### config.mk
export PLATFORM = ihp-sg13g2
export DESIGN_NAME = ula_display_driver_flat
export DESIGN_NICKNAME = d
export VERILOG_FILES = /design/src/rtl/ula_display_driver_if.sv /design/src/rtl/ula_display_driver.sv /design/src/flat_wrapper.sv
export SDC_FILE = /design/constraint.sdc
export NUM_CORES = 1
export LEC_CHECK = 0
export BUFFER_PORTS_ARGS = -buffer_cell sg13g2_buf_2
export CAP_MARGIN = 20
export CORE_MARGIN = 20
export CORE_UTILIZATION = 60
export DETAILED_ROUTE_END_ITERATION = 10
export PLACE_DENSITY = 0.82
export SKIP_LAST_GASP = 1
export SLEW_MARGIN = 30
export SYNTH_ARGS = -nofsm -noshare
export SYNTH_HDL_FRONTEND = slang
export SYNTH_SLANG_ARGS = --single-unit
### constraint.sdc
create_clock -name clk -period 2.6 [get_ports clk]
set_clock_uncertainty 0.2 [all_clocks]
set_input_delay 0.39 -clock clk [delete_from_list [all_inputs] [get_ports clk]]
set_output_delay 0.39 -clock clk [all_outputs]
set_load 0.01 [all_outputs]
### src/rtl/ula_display_driver_if.sv
// Bundle between the ALU result source and the display driver.
// The master drives the result; the slave owns busy and the display lines.
interface ula_display_driver_if;
    localparam int unsigned RES_W = 6;
    localparam int unsigned AN_W  = 3;
    localparam int unsigned SEG_W = 7;

    logic [RES_W-1:0] result;
    logic             led_neg;
    logic             led_overflow;
    logic             busy;
    logic [AN_W-1:0]  an;
    logic [SEG_W-1:0] seg;

    modport master (
        output result, led_neg, led_overflow,
        input  busy, an, seg
    );

    modport slave (
        input  result, led_neg, led_overflow,
        output busy, an, seg
    );
endinterface

### src/rtl/ula_display_driver.sv
// Sistema_ULA display stage: change-triggered sequential double-dabble conversion
// feeding a multiplexed, active-low 3-digit 7-segment display.
module ula_display_driver #(
    parameter int unsigned REFRESH_DIV = 50000
) (
    input logic                 clk,
    input logic                 reset,
    ula_display_driver_if.slave bus
);
    localparam int unsigned RES_W      = 6;
    localparam int unsigned BCD_W      = 4;
    localparam int unsigned SEG_W      = 7;
    localparam int unsigned AN_W       = 3;
    localparam int unsigned IDX_W      = 2;
    localparam int unsigned ITER_W     = 3;
    localparam int unsigned DD_W       = 2 * BCD_W + RES_W;
    localparam int unsigned CNT_W      = $clog2(REFRESH_DIV);
    localparam int unsigned CONV_STEPS = RES_W;

    localparam logic [SEG_W-1:0] SEG_BLANK = 7'b1111111;
    localparam logic [SEG_W-1:0] SEG_DASH  = 7'b0111111;
    localparam logic [SEG_W-1:0] SEG_E     = 7'b0000110;
    localparam logic [SEG_W-1:0] SEG_R     = 7'b0101111;

    typedef enum logic [1:0] {
        IDLE,
        CONV,
        LATCH
    } state_t;

    state_t              state;
    state_t              state_next;
    logic                capture;
    logic                latch;

    logic [RES_W-1:0]    snap_result;
    logic                snap_neg;
    logic                snap_ovf;
    logic                snap_valid;
    logic                changed;

    logic [ITER_W-1:0]   iter;
    logic [RES_W-1:0]    mag;
    logic [RES_W-1:0]    mag_in;
    logic [BCD_W-1:0]    bcd_t;
    logic [BCD_W-1:0]    bcd_u;
    logic [BCD_W-1:0]    t_adj;
    logic [BCD_W-1:0]    u_adj;
    logic [DD_W-1:0]     dd_next;

    logic [SEG_W-1:0]    dig_s;
    logic [SEG_W-1:0]    dig_t;
    logic [SEG_W-1:0]    dig_u;
    logic [SEG_W-1:0]    sign_n;
    logic [SEG_W-1:0]    tens_n;
    logic [SEG_W-1:0]    units_n;

    logic [CNT_W-1:0]    cnt;
    logic [IDX_W-1:0]    idx;
    logic [SEG_W-1:0]    sel_seg;
    logic                busy_q;
    logic [AN_W-1:0]     an_q;
    logic [SEG_W-1:0]    seg_q;

    function automatic logic [SEG_W-1:0] digit_seg(input logic [BCD_W-1:0] d);
        case (d)
            4'd0:    digit_seg = 7'b1000000;
            4'd1:    digit_seg = 7'b1111001;
            4'd2:    digit_seg = 7'b0100100;
            4'd3:    digit_seg = 7'b0110000;
            4'd4:    digit_seg = 7'b0011001;
            4'd5:    digit_seg = 7'b0010010;
            4'd6:    digit_seg = 7'b0000010;
            4'd7:    digit_seg = 7'b1111000;
            4'd8:    digit_seg = 7'b0000000;
            4'd9:    digit_seg = 7'b0010000;
            default: digit_seg = SEG_BLANK;
        endcase
    endfunction

    // Snapshot comparison makes conversions happen only on a real input change
    assign changed = !snap_valid
                   || ({bus.result, bus.led_neg, bus.led_overflow}
                       != {snap_result, snap_neg, snap_ovf});
    assign mag_in  = bus.led_neg ? RES_W'(~bus.result + RES_W'(1)) : bus.result;

    always_ff @(posedge clk or negedge reset) begin
        if (!reset) begin
            state <= IDLE;
        end else begin
            state <= state_next;
        end
    end

    always_comb begin
        state_next = state;
        capture    = 1'b0;
        latch      = 1'b0;
        unique case (state)
            IDLE: begin
                if (changed) begin
                    capture    = 1'b1;
                    state_next = CONV;
                end
            end
            CONV: begin
                if (iter == ITER_W'(CONV_STEPS - 1)) begin
                    state_next = LATCH;
                end
            end
            LATCH: begin
                latch      = 1'b1;
                state_next = IDLE;
            end
            default: state_next = IDLE;
        endcase
    end

    // One double-dabble iteration: add-3 correction then shift
    always_comb begin
        t_adj = bcd_t;
        u_adj = bcd_u;
        if (bcd_t >= BCD_W'(5)) t_adj = bcd_t + BCD_W'(3);
        if (bcd_u >= BCD_W'(5)) u_adj = bcd_u + BCD_W'(3);
        dd_next = {t_adj, u_adj, mag} << 1;
    end

    // Digit contents to hold next; only LATCH changes them
    always_comb begin
        sign_n  = dig_s;
        tens_n  = dig_t;
        units_n = dig_u;
        if (latch) begin
            if (snap_ovf) begin
                sign_n  = SEG_E;
                tens_n  = SEG_R;
                units_n = SEG_R;
            end else begin
                sign_n  = snap_neg ? SEG_DASH : SEG_BLANK;
                tens_n  = (bcd_t == BCD_W'(0)) ? SEG_BLANK : digit_seg(bcd_t);
                units_n = digit_seg(bcd_u);
            end
        end
    end

    always_comb begin
        sel_seg = SEG_BLANK;
        case (idx)
            IDX_W'(0): sel_seg = units_n;
            IDX_W'(1): sel_seg = tens_n;
            IDX_W'(2): sel_seg = sign_n;
            default:   sel_seg = SEG_BLANK;
        endcase
    end

    always_ff @(posedge clk or negedge reset) begin
        if (!reset) begin
            snap_result <= '0;
            snap_neg    <= 1'b0;
            snap_ovf    <= 1'b0;
            snap_valid  <= 1'b0;
            busy_q      <= 1'b0;
            iter        <= '0;
            mag         <= '0;
            bcd_t       <= '0;
            bcd_u       <= '0;
            dig_s       <= SEG_BLANK;
            dig_t       <= SEG_BLANK;
            dig_u       <= SEG_BLANK;
        end else begin
            if (capture) begin
                snap_result <= bus.result;
                snap_neg    <= bus.led_neg;
                snap_ovf    <= bus.led_overflow;
                snap_valid  <= 1'b1;
                busy_q      <= 1'b1;
                iter        <= '0;
                mag         <= mag_in;
                bcd_t       <= '0;
                bcd_u       <= '0;
            end else if (state == CONV) begin
                {bcd_t, bcd_u, mag} <= dd_next;
                iter                <= iter + ITER_W'(1);
            end
            if (latch) busy_q <= 1'b0;
            dig_s <= sign_n;
            dig_t <= tens_n;
            dig_u <= units_n;
        end
    end

    // Refresh scan: an and seg leave the same register stage together
    always_ff @(posedge clk or negedge reset) begin
        if (!reset) begin
            cnt   <= '0;
            idx   <= '0;
            an_q  <= '1;
            seg_q <= SEG_BLANK;
        end else begin
            if (cnt == CNT_W'(REFRESH_DIV - 1)) begin
                cnt <= '0;
                idx <= (idx == IDX_W'(2)) ? IDX_W'(0) : idx + IDX_W'(1);
            end else begin
                cnt <= cnt + CNT_W'(1);
            end
            an_q  <= ~(AN_W'(1) << idx);
            seg_q <= sel_seg;
        end
    end

    assign bus.busy = busy_q;
    assign bus.an   = an_q;
    assign bus.seg  = seg_q;
endmodule

### src/flat_wrapper.sv
// flat-port wrapper written by rule: the top's interface ports become plain ports
module ula_display_driver_flat 
#(
    parameter int unsigned REFRESH_DIV = 50000
)
  (clk, reset, bus_result, bus_led_neg, bus_led_overflow, bus_busy, bus_an, bus_seg);
  ula_display_driver_if bus_i ();
  input logic clk;
  input logic reset;
  input wire logic [$bits(bus_i.result)-1:0] bus_result;
  input wire logic [$bits(bus_i.led_neg)-1:0] bus_led_neg;
  input wire logic [$bits(bus_i.led_overflow)-1:0] bus_led_overflow;
  output wire logic [$bits(bus_i.busy)-1:0] bus_busy;
  output wire logic [$bits(bus_i.an)-1:0] bus_an;
  output wire logic [$bits(bus_i.seg)-1:0] bus_seg;
  assign bus_i.result = bus_result;
  assign bus_i.led_neg = bus_led_neg;
  assign bus_i.led_overflow = bus_led_overflow;
  assign bus_busy = bus_i.busy;
  assign bus_an = bus_i.an;
  assign bus_seg = bus_i.seg;
  ula_display_driver #(.REFRESH_DIV(REFRESH_DIV)) u_core (.clk(clk), .reset(reset), .bus(bus_i));
endmodule
==> results.tsv, run 1 <==
stage	metric	value	unit
run_status	status	finished, violations left	
run_status	violations	max-fanout violations	
routing	ant_nets	0	
critical_path	path_class	reg -> reg	
floorplanning	design.core.area	0.0108	mm²
logic_synthesis	synthCells	385	
pwr	ir_drop	4.47	mV
logic_synthesis	synth-seq-cells	78	
sta	tightestPinTransition	0.399	ns
critical_path	crit_path_max_fanout	8	
critical_path	arrival	1.81	ns
sta	clock.fmax	558	MHz
critical_path	r2r_start	u_core.snap_ovf$_DFFE_PN0P_	
place	dp_hpwl	7600	µm
critical_path	crit_start	u_core.snap_ovf$_DFFE_PN0P_	
sta	fin_crit	1.79	ns
routing	drt_iter0_drc	141	
cts	cts_tree	done	
logic_synthesis	synth_cell_types	28	
cts	cts_buffers	17	
place	gp_congestion	0.512	
flow_run	cap_violations	0	
critical_path	end_kind	flop	
hold_path	holdCritPathClass	in -> reg	
final_layout	fillers	499	
final_layout	seqCellArea	0.00382	mm²
floorplanning	fp.dieArea	0.0214	mm²
global_route	grt_first_pass_wirelength	16400	µm
global_route	grt.total_usage	6.77	%
floorplanning	start_util	62.6	%
cts	holdBufCountCts	0	
cts	insertion_delay	0.33	ns
logic_synthesis	syn_nets	395	
sta	rsz0062_at_grt	no	
global_route	antenna_found_initial	0	
logic_synthesis	avgSynthCellArea	17.6	µm²
final_layout	final_common_cell	dfrbpq_1	
final_layout	n_antenna_cell	0	
sta	fin_crit_sh	68.9	%
cts	cts-root-buf	buf_4	
logic_synthesis	synth_top_area_share	56.4	%
global_route	grt_pass1_vias	2742	
logic_synthesis	seq_area_frac_synth	56.4	%
sta	drv_fanout	1	
critical_path	endpoint	u_core.bcd_u[1]$_DFFE_PN0P_	
floorplanning	dieWidth	146	µm
final_layout	syn_to_final_growth	10.0	%
critical_path	reg2regPathDepth	7	
routing	vias	2699	
logic_synthesis	synth_area_leader_cell	dfrbpq_1	
floorplanning	dieHeight	146	µm
global_route	gr-total-overflow	0	
place	placedCellCount	420	
routing	firstDrtPassIters	4	
cts	cts_buffer_depth	2	
cts	ctsHtreeMaxLevel	4	
routing	vias_per_cell	6.15	
cts	cts_resized	0	
critical_path	rr_endpoint	u_core.bcd_u[1]$_DFFE_PN0P_	
pwr	power	3.97	mW
final_layout	fin_cells	439	
logic_synthesis	syn_area	0.00678	mm²
sta	final_hold_viol_count	0	
pwr	power_leakage	255	nW
cts	cts_setup_buffers	0	
floorplanning	tap-cell-count	0	
cts	cts.sinks	78	
final_layout	multi_input_area	0.00266	mm²
place	numPortBuffers	20	
final_layout	final_cell_mix	78 x dfrbpq_1, 47 x nand2_1, 32 x o21ai_1, 32 x buf_1, 30 x inv_1	
critical_path	reg2reg_slack	0.81	ns
sta	setup_viol	0	
final_layout	fin_nets	449	
routing	routed_wl	10000	µm
routing	wl_per_cell	22.8	µm
sta	setup_tns	0	ns
critical_path	required	2.62	ns
sta	slew-limit-headroom	84.1	%
sta	whs	0.0658	ns
cts	clk_pin_slew_worst_paths	0.03	ns
final_layout	final_util	68.9	%
floorplanning	row_count	27	
critical_path	start_kind	flop	
logic_synthesis	yosys_warnings	1	
sta	slew_viol_final	0	
routing	drc	0	
pwr	p_per_area	532	mW/mm²
global_route	grt_max_degree	17	
logic_synthesis	yosys-top-cells-area	dfrbpq_1 56%, nand2_1 5.0%, o21ai_1 4.3%	
final_layout	drive_gt1_share	9.79	%
floorplanning	pin_count	21	
-- metal layers --
layer   routed length (µm)  track usage [%]  part of all wire [%]  vias up
Metal5                   0                0                     0        -
Metal4                 242                0                   2.4        0
Metal3                4250             10.5                    42       59
Metal2                5510             17.5                    55     1178
Metal1                   -                -                     -     1462
-- through the flow --
stage	setup slack, ns	instance area (µm²)
2_1_floorplan	1.07	6780
3_3_place_gp	0.689	7060
3_5_place_dp	0.659	7060
4_1_cts	0.827	7460
5_1_grt	0.705	7460
6_report	0.807	7460
-- state kept, by name (all words and copies together) (netlist names), 4 cells and up --
| name | cells |
|---|---|
| u_core.cnt | 16 |
| u_core.dig_u | 7 |
| u_core.mag | 6 |
| u_core.bcd_t | 4 |
| u_core.dig_t | 7 |
| u_core.snap_result | 6 |
| u_core.bcd_u | 4 |
| u_core.bus.seg | 7 |
| u_core.dig_s | 7 |
-- final cells by class --
type	instances	share of cell area, %
timing repair buffer	53	5.67
clock inverter	2	0.146
inverter	28	2.04
clock buffer	17	5.25
sequential	78	51.2
multi-input combinational	261	35.7
-- synthesized netlist by cell type (all sizes together) --
master   n
nand4    3
dfrbpq  78
a22oi   14
nor4     2
nand2b   7
inv     28
nand3   13
a21o    10
or3      1
nand3b   3
xor2    19
or2      3
buf     18
nor2    29
nand2   47
and4     2
and2     5
mux2    15
o21ai   32
xnor2   12
a21oi   27
nor3    10
nor2b    7
-- cell families (layout without fill, tap and decap cells) --
family,count (synthesis),in the layout,share of synthesized area (%)
AOI/OAI and AO/OA,83,83,12.0
xor gates and xnor gates,31,31,6.64
buffers and inverters,46,100,4.39
DFF,78,78,56.4
muxes,15,15,4.02
and+or+nand+nor,132,132,16.6
-- power by group --
group          internal [mW]  switching, mW  total, mW
logic                  0.423          0.505      0.928
clock network          0.465          0.293      0.758
registers               2.14          0.142       2.28
-- worst min-delay path by stage --
stage / start / end / slack (ns) / depth (start not counted)
4_1_cts: bus_led_overflow / u_core.snap_ovf$_DFFE_PN0P_ / 0.05 / 2
3_5_place_dp: u_core.dig_s[2]$_DFF_PN1_ / u_core.dig_s[2]$_DFF_PN1_ / 0.06 / 1
3_3_place_gp: u_core.dig_s[2]$_DFF_PN1_ / u_core.dig_s[2]$_DFF_PN1_ / 0.06 / 1
6_report: bus_led_overflow / u_core.snap_ovf$_DFFE_PN0P_ / 0.07 / 2
2_1_floorplan: u_core.dig_s[1]$_DFF_PN1_ / u_core.dig_s[1]$_DFF_PN1_ / 0.05 / 1
5_1_grt: bus_led_overflow / u_core.snap_ovf$_DFFE_PN0P_ / 0.02 / 2
-- worst max-delay path, stage by stage, from the launching register on --
cell	delay [ns]
dfrbpq_1	0.27
xor2_1	0.17
nor4_1	0.07
and4_1	0.14
nor2b_1	0.33
buf_1	0.25
nor2_2	0.11
a21o_1	0.13
No activity file was read; power rests on OpenSTA's default activity.
==> run 2, diff against run 1 <==
CORE_UTILIZATION = 54   (was 60)
PLACE_DENSITY = 0.78   (was 0.82)
clock period = 1.5 ns   (was 2.6 ns; I/O delays follow)
==> run 2 against run 1 <==
  * The flow still finishes with violations (max-fanout violations)
  * Sequential share of layout area down 1.7 points
  * Register-to-register slack worse by 0.69 ns
  * Combinational power up 79%
  * Worst hold slack worse by 0.023 ns
  * Die area up 8.0%
  * Critical endpoint is now u_core.bcd_t[2]$_DFFE_PN0P_
  * Cell count up 6.2%
==> results.tsv, run 2 (synthesis gave the netlist of run 1 again) <==
stage	metric	value	unit
run_status	status	finished, violations left	
run_status	violations	max-fanout violations	
sta	fin_crit	1.45	ns
cts	cts-root-buf	buf_4	
sta	fin_crit_sh	97.0	%
cts	insertion_delay	0.33	ns
sta	tightestPinTransition	0.406	ns
sta	setup_tns	0	ns
cts	cts_tree	done	
floorplanning	dieWidth	152	µm
hold_path	min_from	bus_result[0]	
hold_path	hold_path_depth	3	
floorplanning	dieHeight	152	µm
place	placedCellCount	442	
cts	cts.sinks	78	
final_layout	final_common_cell	dfrbpq_1	
pwr	ir_drop	8.82	mV
routing	routed_wl	10600	µm
sta	setup_viol	0	
critical_path	arrival	1.47	ns
place	numPortBuffers	20	
critical_path	crit_path_top_delay_cell	dlygate4sd3_1	
sta	slew_viol_final	0	
cts	ctsHtreeMaxLevel	4	
critical_path	end_kind	flop	
pwr	power_leakage	305	nW
routing	wl_per_cell	22.8	µm
floorplanning	fp.dieArea	0.0231	mm²
critical_path	reg2regPathDepth	6	
routing	wl_metal2	5910	µm
routing	vias	2823	
final_layout	syn_to_final_growth	13.9	%
routing	drc	0	
critical_path	path_class	in -> reg	
floorplanning	start_util	57.3	%
sta	final_hold_viol_count	0	
routing	ant_nets	0	
routing	wl_metal4	126	µm
cts	clk_pin_slew_worst_paths	0.03	ns
floorplanning	design.core.area	0.0118	mm²
routing	firstDrtPassIters	4	
global_route	antenna_found_initial	0	
floorplanning	row_count	28	
sta	drv_fanout	1	
routing	vias_per_cell	6.06	
final_layout	n_antenna_cell	0	
critical_path	crit_path_max_fanout	6	
flow_run	cap_violations	0	
critical_path	r2r_start	u_core.snap_ovf$_DFFE_PN0P_	
cts	cts_buffers	17	
place	dp_hpwl	8090	µm
final_layout	largest_reg_flops	16	
final_layout	drive_gt1_share	11.2	%
final_layout	fin_cells	466	
sta	clock.fmax	687	MHz
floorplanning	tap-cell-count	0	
hold_path	holdCritPathClass	in -> reg	
final_layout	top_register	u_core.cnt	
global_route	grt.total_usage	6.45	%
final_layout	final_cell_mix	78 x dfrbpq_1, 47 x nand2_1, 46 x buf_1	
critical_path	cp_cell_sequence	dlygate4sd3_1 > buf_2 > xor2_1 > nor3_1 > and4_1 > nor2b_2 > nor2_2 > a21o_1	
routing	drt_iter0_drc	132	
critical_path	crit_start	bus_result[1]	
global_route	grt_first_pass_wirelength	17400	µm
critical_path	start_kind	primary input	
place	gp_congestion	0.518	
pwr	p_per_area	899	mW/mm²
critical_path	cpPeakStageDelay	0.36	ns
final_layout	multi_input_area	0.00266	mm²
sta	slew-limit-headroom	83.8	%
floorplanning	pin_count	21	
final_layout	fin_nets	476	
final_layout	seqCellArea	0.00382	mm²
global_route	grt_pass1_vias	2939	
sta	rsz0062_at_grt	no	
final_layout	fillers	573	
routing	wl_metal3	4580	µm
global_route	gr-total-overflow	0	
critical_path	required	1.51	ns
cts	cts_buffer_depth	2	
global_route	grt_max_degree	17	
[run 2: cell count changes in the layout (fill, tap and decap cells not counted), sizes merged]
cell	before	now
dlygate4sd3	0	5
buf	70	92
[run 2: worst max-delay path, delay by kind of cell]
| kind | cells | cell delay (ns) |
|---|---|---|
| compound gates | 1 | 0.15 |
| simple gates | 4 | 0.52 |
| xor+xnor | 1 | 0.11 |
| buf+inv | 2 | 0.46 |
[run 2: cell type report]
cell class,count,share of cell area [%]
Sequential cell,78,49.5
Multi-Input combinational cell,261,34.5
Timing Repair Buffer,80,8.79
Clock buffer,17,5.08
Inverter,28,1.97
Clock inverter,2,0.141
[run 2: power breakdown]
part | internal, mW | switching, mW
registers | 3.71 | 0.243
logic | 0.779 | 0.885
clock network | 0.807 | 0.520
total | 5.29 | 1.65
[run 2: worst paths after layout]
kind	slack [ns]	endpoint
max	0.05	u_core.bcd_t[2]$_DFFE_PN0P_
min	0.04	u_core.snap_result[0]$_DFFE_PN0P_
max reg2reg	0.12	u_core.bcd_t[2]$_DFFE_PN0P_
min reg2reg	0.08	u_core.dig_s[1]$_DFF_PN1_
max in group asynchronous	0.38	u_core.cnt[3]$_DFF_PN0_
min in group asynchronous	0.28	u_core.snap_neg$_DFFE_PN0P_
[run 2: metal layers]
layer	share of wire (%)	vias to the layer above	track usage [%]
Metal3	43	37	10.3
Metal2	56	1271	16.1
Metal5	0.075	-	0
Metal4	1.2	4	0
Metal1	-	1511	-
[run 2: per-stage QoR]
step           instance area [µm²]  power (mW)  hold slack (ns)  worst slack, ns  utilization, %
5_1_grt                       7720        7.29           0.0211           0.0144            65.2
3_5_place_dp                  7220        5.62           0.0702         -0.00786            61.0
4_1_cts                       7690        6.97           0.0110           0.0370            65.0
6_report                      7720        6.94           0.0429           0.0453            65.2
2_1_floorplan                 6780        5.12           0.0537           0.0954               -
3_3_place_gp                  7220        5.56           0.0643           0.0446            61.0
[run 2: timing repair]
item,4_1_cts,5_1_grt
hold endpoints to repair,6,1
setup endpoints to repair,0,14
setup buffers,0,0
hold buffers,4,1
resized for setup,0,4
